===== config.mk =====
export PLATFORM = asap7
export DESIGN_NAME = gate_event_counter
export DESIGN_NICKNAME = d
export VERILOG_FILES = /design/src/rtl/gate_pkg.sv /design/src/rtl/sync_edge_det.sv /design/src/rtl/gate_event_counter.sv
export SDC_FILE = /design/constraint.sdc
export NUM_CORES = 1
export LEC_CHECK = 0
export BUFFER_PORTS_ARGS = -buffer_cell BUFx3_ASAP7_75t_R
export CAP_MARGIN = 20
export CORE_MARGIN = 0.5
export CORE_UTILIZATION = 45
export CORNER = BC
export CTS_CLUSTER_SIZE = 28
export DETAILED_ROUTE_END_ITERATION = 16
export PLACE_DENSITY = 0.76
export RECOVER_POWER = 25
export SYNTH_ARGS = -nofsm -noshare
export SYNTH_HDL_FRONTEND = slang
export SYNTH_SLANG_ARGS = --single-unit

===== constraint.sdc =====
# times in ps, capacitances in fF
create_clock -name clk -period 240 [get_ports clk]
set_input_delay 36 -clock clk [delete_from_list [all_inputs] [get_ports clk]]
set_output_delay 36 -clock clk [all_outputs]
set_load 5 [all_outputs]

===== src/rtl/gate_pkg.sv =====
// Shared constants and FSM encoding for the gate event counter.
// Imported by the synchronizer and the counter top.
package gate_pkg;

  localparam int SYNC_STAGES_DEF = 2;
  localparam int CNT_W_DEF       = 8;

  typedef enum logic [1:0] {
    IDLE      = 2'd0,
    SNAP      = 2'd1,
    WAIT_DROP = 2'd2
  } rd_state_t;

endpackage


===== src/rtl/sync_edge_det.sv =====
// Multi-flop synchronizer for an asynchronous input followed by
// a one-register edge detector producing rise/fall pulses.
module sync_edge_det
  import gate_pkg::*;
#(
  parameter int SYNC_STAGES = SYNC_STAGES_DEF
) (
  input  logic clk,
  input  logic rst_n,
  input  logic x_in,
  output logic x_sync,
  output logic rise_pulse,
  output logic fall_pulse
);

  logic [SYNC_STAGES-1:0] sync_q;
  logic                   x_d;

  always_ff @(posedge clk or negedge rst_n) begin
    if (!rst_n) begin
      sync_q <= '0;
      x_d    <= 1'b0;
    end else begin
      sync_q <= {sync_q[SYNC_STAGES-2:0], x_in};
      x_d    <= sync_q[SYNC_STAGES-1];
    end
  end

  assign x_sync     = sync_q[SYNC_STAGES-1];
  assign rise_pulse = x_sync & ~x_d;
  assign fall_pulse = ~x_sync & x_d;

endmodule


===== src/rtl/gate_event_counter.sv =====
// Counts synchronized rise/fall events of x_in with saturation,
// and exposes the counts through a four-phase snapshot handshake.
module gate_event_counter
  import gate_pkg::*;
#(
  parameter int SYNC_STAGES = SYNC_STAGES_DEF,
  parameter int CNT_W       = CNT_W_DEF
) (
  input  logic               clk,
  input  logic               rst_n,
  input  logic               x_in,
  input  logic               en,
  input  logic               clr,
  input  logic               rd_req,
  output logic               x_sync,
  output logic               rise_pulse,
  output logic               fall_pulse,
  output logic               rd_ack,
  output logic [2*CNT_W-1:0] rd_data,
  output logic               sat
);

  localparam logic [CNT_W-1:0] CNT_MAX = '1;

  logic [CNT_W-1:0] rise_cnt, rise_nxt;
  logic [CNT_W-1:0] fall_cnt, fall_nxt;
  logic             sat_nxt;
  rd_state_t        state, state_nxt;

  sync_edge_det #(
    .SYNC_STAGES(SYNC_STAGES)
  ) u_sync (
    .clk       (clk),
    .rst_n     (rst_n),
    .x_in      (x_in),
    .x_sync    (x_sync),
    .rise_pulse(rise_pulse),
    .fall_pulse(fall_pulse)
  );

  always_comb begin
    rise_nxt = rise_cnt;
    fall_nxt = fall_cnt;
    sat_nxt  = sat;
    if (clr) begin
      rise_nxt = '0;
      fall_nxt = '0;
      sat_nxt  = 1'b0;
    end else begin
      if (en && rise_pulse && rise_cnt != CNT_MAX)
        rise_nxt = rise_cnt + 1'b1;
      if (en && fall_pulse && fall_cnt != CNT_MAX)
        fall_nxt = fall_cnt + 1'b1;
      sat_nxt = sat | (rise_nxt == CNT_MAX)
                    | (fall_nxt == CNT_MAX);
    end
  end

  always_ff @(posedge clk or negedge rst_n) begin
    if (!rst_n) begin
      rise_cnt <= '0;
      fall_cnt <= '0;
      sat      <= 1'b0;
    end else begin
      rise_cnt <= rise_nxt;
      fall_cnt <= fall_nxt;
      sat      <= sat_nxt;
    end
  end

  always_comb begin
    state_nxt = state;
    unique case (state)
      IDLE:      if (rd_req) state_nxt = SNAP;
      SNAP:      state_nxt = WAIT_DROP;
      WAIT_DROP: if (!rd_req) state_nxt = IDLE;
      default:   state_nxt = IDLE;
    endcase
  end

  always_ff @(posedge clk or negedge rst_n) begin
    if (!rst_n) state <= IDLE;
    else        state <= state_nxt;
  end

  // Snapshot takes the pre-increment counts of the SNAP edge
  always_ff @(posedge clk or negedge rst_n) begin
    if (!rst_n) begin
      rd_ack  <= 1'b0;
      rd_data <= '0;
    end else if (state == SNAP) begin
      rd_ack  <= 1'b1;
      rd_data <= {rise_cnt, fall_cnt};
    end else if (state == WAIT_DROP && !rd_req) begin
      rd_ack  <= 1'b0;
    end
  end

endmodule


==> qor.txt, run 1 <==
Status - complete, no violations
Comb power frac - 0.462
Net Sw Power - 0.373 mW
CTS Root Buffer Type - BUFx2
Max-cap viol count - 0
Worst setup path category - reg2reg
H-tree levels - 2
Final Core Density - 0.592
Synthesized area - 27.6 um2
Cells along the critical path - OR5x1 > OR4x1 > AND3x1 > OR4x1 > NAND3x1
Multi-input logic area - 11.1 um2
Average wire per standard cell - 1.50 um
Top sig layer - M5
Switching Share - 0.415
FF+latch area - 14.8 um2
Fillers - 348
M4 wire length - 43 um
Netlist cell types - 28
Layout cell share with drive strength beyond 1 - 0.284
Max frequency - 4650 MHz
Internal power - 0.524 mW
Avg Vias per Cell - 6.09
Die area - 78.1 um2
Final TNS setup - 0 ps
Sum of buffers and inverters on the critical path - 0
Global-route wire length before repair - 788 um
Largest delay share family, worst path - simple AND/OR/NAND/NOR gates
Pins Over Slew Limit - 0
Congestion Overflow GR - 0
Worst Max-Slew Pin Slew - 128 ps
Die Y - 8.84 um
Seq/Total Area, Yosys - 0.535
Routed length on M2 - 186 um
Critical-path top delay cell - DFFASRHQNx1
Die X - 8.84 um
Clock power share - 0.170
Skew-Pair Late Insertion Delay - 40 ps
DRC errors left - 0
CP Data Arrival Time - 243 ps
Flops & latches, synth - 39
RSZ-0062 raised after global routing - false
Synth top area cells - DFFASRHQNx1, AND3x1, AOI21x1
Setup crit start kind - register
Post-CTS setup buffers - 0
CP most frequent cell - OR4x1
Nets - 269
Starting density of the core - 0.470
Synth warn - 1
Vias in the first global route - 1,734
CP endpoint kind - register
PwrDens - 25,800 nW/um2
Synthesis-to-layout area growth - 25.9%
Post-Layout Cell Count - 320
Drt pass-1 iters - 2
Vias - 1,949
Port bufs - 26
CP max FO - 5
Ant diodes - 0
TritonCTS Buffers - 5
Critical Path RT - 268 ps
Reg2reg start - rise_cnt[2]
Cells after synthesis - 183
Hold Path Class - in2reg
Clk slew on worst S/H paths - 28 ps
Synth Flop Type - DFFASRHQNx1
Rel. slew slack - 0.600
CTS resizes - 0
P_leak - 16.0 nW
Final hold viol count - 0
Initial DRC count - 42
VDD IR max - 0.00527 V
Fin crit period - 215 ps
Most common cell in the synthesized netlist - DFFASRHQNx1
Largest net degree at the start of global routing - 40
TritonCTS clock tree - built
Core area - 58.8 um2
Final wirelength - 481 um
Synth async-reset ratio - 1.00
Post-DP HPWL - 350 um
Post-route ant nets - 0
Slowest stage delay, CP - 53 ps
Worst setup path startpoint - rise_cnt[2]
M3 wire len - 242 um
CTS max path bufs - 2
Post-synth top area cell - DFFASRHQNx1
List of most frequent post-synthesis cells - DFFASRHQNx1, INVx1, AND3x1, AOI21x1, NOR2x1
Yosys top cell area share - 0.535
Seq pwr share - 0.368
Inst Count DP - 310
Syn_area_per_cell - 0.151 um2
Final period util - 0.896
Clk_skew - 3.34 ps
Final setup fails - 0
Clock sinks - 39
RD Place Congestion - 0.535
Total track usage - 0.0815
Row cnt - 28
Min-delay src - x_in
IO Pins - 27
-- stage by stage --
step	area, um2	power [mW]	setup slack [ps]	hold WS (ps)
CTS	34.7	0.899	26.7	2.56
global placement	33.9	0.748	33.7	31.4
detailed placement	33.9	0.754	30.5	32.2
global route	34.8	0.923	22.6	0.600
finish	34.8	0.897	24.9	3.48
floorplan	29.3	0.633	23.9	19.1
-- state kept, by name, indices dropped and copies added, names as in the netlist --
signal	flops
rd_data	16
fall_cnt	8
rise_cnt	8
state	2
u_sync.sync_q	2
rd_ack	1
sat	1
u_sync.x_d	1
-- area by class of cell --
class	count	share of cell area
inverters	31	0.0394
clock buffers	6	0.0172
clock inverters	2	0.00503
repair buffers	40	0.0990
flip-flops and latches	39	0.425
tie cells	39	0.0491
multi-input cells	107	0.318
well taps	56	0.0470
-- logic make-up after synthesis --
kind of cell | Yosys count | share of synthesized area
simple gates | 65 | 0.222
flops | 39 | 0.535
compound gates | 36 | 0.144
buf+inv | 36 | 0.0628
xor+xnor | 6 | 0.0348
other cells | 1 | 0.00158
-- routing by layer --
layer  track usage  vias to the layer above
M7               0                        -
M6               0                        0
M5          0.0234                        0
M4          0.0235                       12
M3           0.153                      116
M2           0.202                     1086
M1               -                      735
-- repair_timing --
action | in CTS | in global routing
setup endpoints to repair | 0 | 0
hold endpoints to repair | 1 | 1
hold buffers | 1 | 1
-- worst reg2reg max path: stages (launching register included) --
cell,delay (ps)
DFFASRHQNx1,53
OR5x1,44
OR4x1,39
AND3x1,23
OR4x1,30
NAND3x1,14
-- layout by cell type, fill, tap and decap left out, types with 3 or more instances in the layout --
cell type	n
AO21x1	7
OA21x2	8
DFFASRHQNx1	39
XOR2x2	4
BUFx3	36
AND2x2	3
OR4x1	6
TIEHIx1	39
NAND2x1	4
OR3x1	6
OR4x2	3
INVx1	30
BUFx2	9
OR5x1	4
NOR2x1	11
AND3x1	22
AOI21x1	15
-- path summary, 6_finish.rpt --
check | to | slack [ps] | cells past startpoint
min in group asynchronous | fall_cnt[2] | 25 | 2
worst min register to register | u_sync.sync_q[1] | 32 | 1
worst max register to register | sat | 25 | 5
worst min-delay path | u_sync.sync_q[0] | 3 | 2
worst max-delay path | sat | 25 | 5
max in group asynchronous | rd_data[12] | 186 | 2
-- power by group through the flow --
stage / Clock (mW) / Combinational, mW / Sequential (mW)
6_report: 0.152 / 0.414 / 0.331
5_1_grt: 0.159 / 0.429 / 0.335
4_1_cts: 0.152 / 0.416 / 0.331
3_5_place_dp: 0 / 0.415 / 0.338
3_3_place_gp: 0 / 0.412 / 0.336
2_1_floorplan: 0 / 0.300 / 0.333
Note: power is estimated with default switching activity, not from simulation.
==> inputs of run 2 (changes only) <==
--- a/config.mk
+++ b/config.mk
@@ -5,14 +5,14 @@
 export SDC_FILE = /design/constraint.sdc
 export NUM_CORES = 1
 export LEC_CHECK = 0
-export BUFFER_PORTS_ARGS = -buffer_cell BUFx3_ASAP7_75t_R
 export CAP_MARGIN = 20
 export CORE_MARGIN = 0.5
 export CORE_UTILIZATION = 45
 export CORNER = BC
 export CTS_CLUSTER_SIZE = 28
 export DETAILED_ROUTE_END_ITERATION = 16
-export PLACE_DENSITY = 0.76
+export DONT_BUFFER_PORTS = 1
+export PLACE_DENSITY = 0.72
 export RECOVER_POWER = 25
 export SYNTH_ARGS = -nofsm -noshare
 export SYNTH_HDL_FRONTEND = slang
==> constraint.sdc (replaced) <==
# times in ps, capacitances in fF
create_clock -name clk -period 240 [get_ports clk]
set_input_delay 72 -clock clk [delete_from_list [all_inputs] [get_ports clk]]
set_output_delay 72 -clock clk [all_outputs]
set_load 5 [all_outputs]
==> qor.txt, run 2 (synthesized netlist as in run 1, its figures left out) <==
Clk slew on worst S/H paths - 28 ps (about the same)
CP endpoint kind - output port (was register)
Largest regs - rd_data: 16 flops, fall_cnt: 8 flops, rise_cnt: 8 flops (unchanged)
Post-CTS setup buffers - 0 (unchanged)
Max frequency - 4580 MHz (was 4650 MHz)
Final TNS setup - 0 ps (unchanged)
Worst setup path startpoint - u_sync.sync_q[1] (was rise_cnt[2])
Dpl ws - 28.7 ps (was 30.5 ps)
Most frequent cells in the layout - DFFASRHQNx1, TIEHIx1, INVx1 (was DFFASRHQNx1, TIEHIx1, BUFx3)
Starting density of the core - 0.470 (unchanged)
Setup crit start kind - register (unchanged)
P_leak - 13.9 nW (was 16.0 nW)
VDD IR max - 0.00457 V (was 0.00527 V)
Clk_skew - 3.57 ps (was 3.34 ps)
Die X - 8.84 um (unchanged)
Post-DP Area - 31.5 um2 (was 33.9 um2)
RSZ-0062 raised after global routing - false (unchanged)
Drt pass-1 iters - 3 (was 2)
Layout cell share with drive strength beyond 1 - 0.196 (was 0.284)
Vias in the first global route - 1,667 (was 1,734)
PwrDens - 24,000 nW/um2 (was 25,800 nW/um2)
Post-DP HPWL - 337 um (was 350 um)
Hold buffers post-CTS - 0 (was 1)
Total power - 0.771 mW (was 0.897 mW)
Congestion Overflow GR - 0 (unchanged)
Critical Path RT - 168 ps (was 268 ps)
Die Y - 8.84 um (unchanged)
Core area - 58.8 um2 (unchanged)
Reg2reg start - rise_cnt[3] (was rise_cnt[2])
Synthesis-to-layout area growth - 16.2% (was 25.9%)
CTS max path bufs - 2 (unchanged)
Reg2reg setup slack - 24 ps (was 25 ps)
RD Place Congestion - 0.536 (was 0.535)
Final hold viol count - 0 (unchanged)
Cells on worst reg2reg path - 5 (unchanged)
Die area - 78.1 um2 (unchanged)
Final setup fails - 0 (unchanged)
Max-cap viol count - 0 (unchanged)
IO Pins - 27 (unchanged)
Avg Vias per Cell - 6.02 (was 6.09)
CP Data Arrival Time - 146 ps (was 243 ps)
Port bufs - 0 (was 26)
Total track usage - 0.0793 (was 0.0815)
Skew-Pair Late Insertion Delay - 39 ps (was 40 ps)
Post-route setup slack - 21.8 ps (was 24.9 ps)
Rel. slew slack - 0.727 (was 0.600)
Worst setup path category - reg2out (was reg2reg)
Reg with most FFs - rd_data (unchanged)
Max FFs per register - 16 (unchanged)
Fin crit period - 218 ps (was 215 ps)
Hold Path Class - in2async (was in2reg)
Pins Over Slew Limit - 0 (unchanged)
Ant diodes - 0 (unchanged)
TritonCTS clock tree - built (unchanged)
Nets - 240 (was 269)
CTS resizes - 0 (unchanged)
H-tree levels - 2 (unchanged)
CP max FO - 6 (was 5)
Final period util - 0.909 (was 0.896)
Worst Max-Slew Pin Slew - 87.4 ps (was 128 ps)
Initial DRC count - 37 (was 42)
Largest net degree at the start of global routing - 40 (unchanged)
Clock sinks - 39 (unchanged)
Global-route wire length before repair - 771 um (was 788 um)
Vias - 1,753 (was 1,949)
DRC errors left - 0 (unchanged)
Average wire per standard cell - 1.54 um (was 1.50 um)
Post-route ant nets - 0 (unchanged)
TritonCTS Buffers - 5 (unchanged)
Row cnt - 28 (unchanged)
CTS Root Buffer Type - BUFx2 (unchanged)
Final Instance Area - 32.1 um2 (was 34.8 um2)
Final wirelength - 449 um (was 481 um)
Status - complete, no violations (unchanged)
==> run 2: per-stage QoR <==
step                       util  std cells  hold slack (ps)
final                     0.546        291             11.1
after detailed placement  0.536        283             33.4
after floorplan               -        221             30.8
after global placement    0.536        283             32.3
after global routing      0.546        291             7.21
after CTS                 0.546        291             10.4
==> run 2: power breakdown <==
part	internal [mW]	switching (mW)	total, mW
combinational	0.103	0.217	0.320
sequential	0.287	0.0428	0.330
clock	0.0382	0.0831	0.121
total	0.429	0.343	0.771
==> run 2: final cells by class <==
type | instances | area, um2
flip-flops and latches | 39 | 14.8
repair buffers | 11 | 0.962
clock inverters | 2 | 0.146
tie cells | 39 | 1.71
inverters | 31 | 1.37
multi-input cells | 107 | 11.1
clock buffers | 6 | 0.437
fillers | 311 | 26.7
well taps | 56 | 1.63
==> run 2: path summary, 6_finish.rpt <==
kind / end
min in group clk: u_sync.sync_q[0]
min: rd_data[7]
max: rise_pulse
max reg2reg: sat
min reg2reg: u_sync.sync_q[1]
max in group asynchronous: rise_cnt[0]
==> run 2: critical path: stages (launching register included) <==
cell and delay (ps):
DFFASRHQNx1 56, INVx2 23, AND2x2 27
==> run 2: routing by layer <==
layer | routed length, um | GRT usage
M7 | 0 | 0
M6 | 0 | 0
M5 | 9 | 0.0240
M4 | 51 | 0.0315
M3 | 202 | 0.137
M2 | 186 | 0.202
==> inputs of run 3 (changes only) <==
--- a/config.mk
+++ b/config.mk
@@ -5,8 +5,9 @@
 export SDC_FILE = /design/constraint.sdc
 export NUM_CORES = 1
 export LEC_CHECK = 0
+export ABC_AREA = 1
 export CAP_MARGIN = 20
-export CORE_MARGIN = 0.5
+export CORE_MARGIN = 3
 export CORE_UTILIZATION = 45
 export CORNER = BC
 export CTS_CLUSTER_SIZE = 28
==> qor.txt, run 3 <==
Most frequent cells in the layout - NOR2x1, INVx1, DFFASRHQNx1, TIEHIx1, AO21x1 (was DFFASRHQNx1, TIEHIx1, INVx1)
Seq/Total Area, Yosys - 0.473 (was 0.535)
Final hold viol count - 0 (unchanged)
Syn_area_per_cell - 0.138 um2 (was 0.151 um2)
Clk slew on worst S/H paths - 26 ps (was 28 ps)
CTS Root Buffer Type - BUFx2 (unchanged)
Global-route wire length before repair - 874 um (was 771 um)
Synth async-reset ratio - 1.00 (unchanged)
Status - complete, no violations (unchanged)
Synth warn - 1 (unchanged)
Average wire per standard cell - 1.68 um (was 1.54 um)
Max frequency - 4290 MHz (was 4580 MHz)
Netlist cell types - 26 (was 28)
Die area - 205 um2 (was 78.1 um2)
Reg with most FFs - rd_data (unchanged)
IO Pins - 27 (unchanged)
Clk_skew - 3.26 ps (was 3.57 ps)
P_leak - 14.9 nW (was 13.9 nW)
Ant diodes - 0 (unchanged)
Final Instance Area - 35.0 um2 (was 32.1 um2)
Skew-Pair Late Insertion Delay - 38 ps (was 39 ps)
CP Data Arrival Time - 161 ps (was 146 ps)
Rel. slew slack - 0.759 (was 0.727)
Setup crit start kind - register (unchanged)
Synth Flop Type - DFFASRHQNx1 (unchanged)
Total track usage - 0.0324 (was 0.0793)
H-tree levels - 2 (unchanged)
CTS max path bufs - 2 (unchanged)
Final period util - 0.971 (was 0.909)
Fin crit period - 233 ps (was 218 ps)
Synthesized area - 31.3 um2 (was 27.6 um2)
CP endpoint kind - output port (unchanged)
PwrDens - 13,400 nW/um2 (was 24,000 nW/um2)
Row cnt - 29 (was 28)
Die X - 14.3 um (was 8.84 um)
Cells after synthesis - 226 (was 183)
Hold Path Class - in2async (unchanged)
Congestion Overflow GR - 0 (unchanged)
Vias - 1,892 (was 1,753)
Final setup fails - 0 (unchanged)
Fillers - 342 (was 311)
Critical Path RT - 168 ps (about the same)
Core area - 64.7 um2 (was 58.8 um2)
Port bufs - 0 (unchanged)
Final wirelength - 545 um (was 449 um)
Post-DP Area - 34.2 um2 (was 31.5 um2)
Vias in the first global route - 1,698 (was 1,667)
Commonest non-fill, non-tap cell in the layout - NOR2x1
Largest net degree at the start of global routing - 40 (unchanged)
Nets - 272 (was 240)
List of most frequent post-synthesis cells - NOR2x1, INVx1, DFFASRHQNx1, AO21x1, NAND2x1 (was DFFASRHQNx1, INVx1, AND3x1, AOI21x1, NOR2x1)
Post-CTS setup buffers - 0 (unchanged)
Starting density of the core - 0.483 (was 0.470)
Final TNS setup - 0 ps (unchanged)
Post-synth top area cell - DFFASRHQNx1 (unchanged)
RSZ-0062 raised after global routing - false (unchanged)
Yosys top cell area share - 0.473 (was 0.535)
DRC errors left - 0 (unchanged)
Post-DP HPWL - 435 um (was 337 um)
RD Place Congestion - 0.517 (was 0.536)
VDD IR max - 0.00452 V (was 0.00457 V)
Worst Max-Slew Pin Slew - 77.2 ps (was 87.4 ps)
Worst setup path category - reg2out (unchanged)
TritonCTS Buffers - 5 (unchanged)
Hold buffers post-CTS - 0 (unchanged)
TritonCTS clock tree - built (unchanged)
Synthesis-to-layout area growth - 11.9% (was 16.2%)
Post-route ant nets - 0 (unchanged)
Most common cell in the synthesized netlist - NOR2x1 (was DFFASRHQNx1)
Clock sinks - 39 (unchanged)
Pins Over Slew Limit - 0 (unchanged)
CP max FO - 4 (was 6)
Max FFs per register - 16 (unchanged)
Synth top area cells - DFFASRHQNx1, NOR2x1, INVx1 (was DFFASRHQNx1, AND3x1, AOI21x1)
Largest regs - rd_data: 16 flops, fall_cnt: 8 flops, rise_cnt: 8 flops (unchanged)
Layout cell share with drive strength beyond 1 - 0.142 (was 0.196)
Die Y - 14.3 um (was 8.84 um)
CTS resizes - 0 (unchanged)
Drt pass-1 iters - 3 (unchanged)
Max-cap viol count - 0 (unchanged)
Initial DRC count - 55 (was 37)
Flops & latches, synth - 39 (unchanged)
Avg Vias per Cell - 5.82 (was 6.02)
-- run 3: cell types whose count changed in the layout (fill, tap and decap cells not counted), sizes merged, moves of 9 or more --
| cell | delta |
|---|---|
| AND3 | -16 |
| AO21 | +11 |
| AOI21 | -9 |
| INV | +11 |
| NAND2 | +15 |
| NOR2 | +35 |
| OAI21 | +9 |
-- run 3: logic make-up after synthesis --
family / after synthesis / synth area share
AOI/OAI and AO/OA: 43 / 0.146
buffers and inverters: 50 / 0.0788
other: 1 / 0.00140
and+or+nand+nor: 88 / 0.275
DFF: 39 / 0.473
xor gates and xnor gates: 5 / 0.0257
-- run 3: path summary, 6_finish.rpt --
check / slack [ps] / startpoint / end / cells after the start
max reg2reg: 31 / fall_cnt[0] / sat / 8
max in group asynchronous: 211 / rst_n / rd_data[8] / 0
max: 7 / u_sync.sync_q[1] / fall_pulse / 2
min in group clk: 19 / x_in / u_sync.sync_q[0] / 0
min: 13 / rst_n / rd_data[1] / 0
min reg2reg: 32 / u_sync.sync_q[0] / u_sync.sync_q[1] / 1
-- run 3: area by class of cell --
| cell class | count | area [um2] | area share |
|---|---|---|---|
| clock buffers | 8 | 0.744 | 0.0213 |
| flip-flops and latches | 39 | 14.8 | 0.422 |
| tie cells | 39 | 1.71 | 0.0488 |
| inverters | 44 | 1.95 | 0.0558 |
| well taps | 58 | 1.69 | 0.0483 |
| repair buffers | 1 | 0.146 | 0.00417 |
| multi-input cells | 136 | 14.0 | 0.399 |
-- run 3: per-stage QoR --
step           std cells  worst slack (ps)   util  hold WS [ps]  total power [mW]
6_report             325              6.98  0.541          13.1             0.468
5_1_grt              325             0.291  0.541          9.18             0.485
4_1_cts              325              5.31  0.541          12.0             0.471
3_5_place_dp         317              36.4  0.529          32.2             0.331
3_3_place_gp         317              39.9  0.529          31.6             0.330
2_1_floorplan        264              45.2      -          30.8             0.321
-- run 3: where the power goes --
part	switching [mW]	internal, mW	total (mW)
registers	0.0149	0.183	0.198
clock network	0.0774	0.0668	0.144
logic	0.0900	0.0358	0.126
-- run 3: metal layers --
| layer | wire, um | up-vias | global-route usage |
|---|---|---|---|
| M3 | 230 | 103 | 0.0540 |
| M2 | 227 | 1046 | 0.0790 |
| M4 | 76 | 12 | 0.0200 |
| M1 | - | 731 | - |
| M7 | 0 | - | 0 |
| M6 | 0 | 0 | 0 |
| M5 | 11 | 0 | 0.00651 |
-- run 3: critical path, stage by stage, from the launching register on --
cell and delay (ps):
DFFASRHQNx1 58, INVx1 33, NOR2x1 30
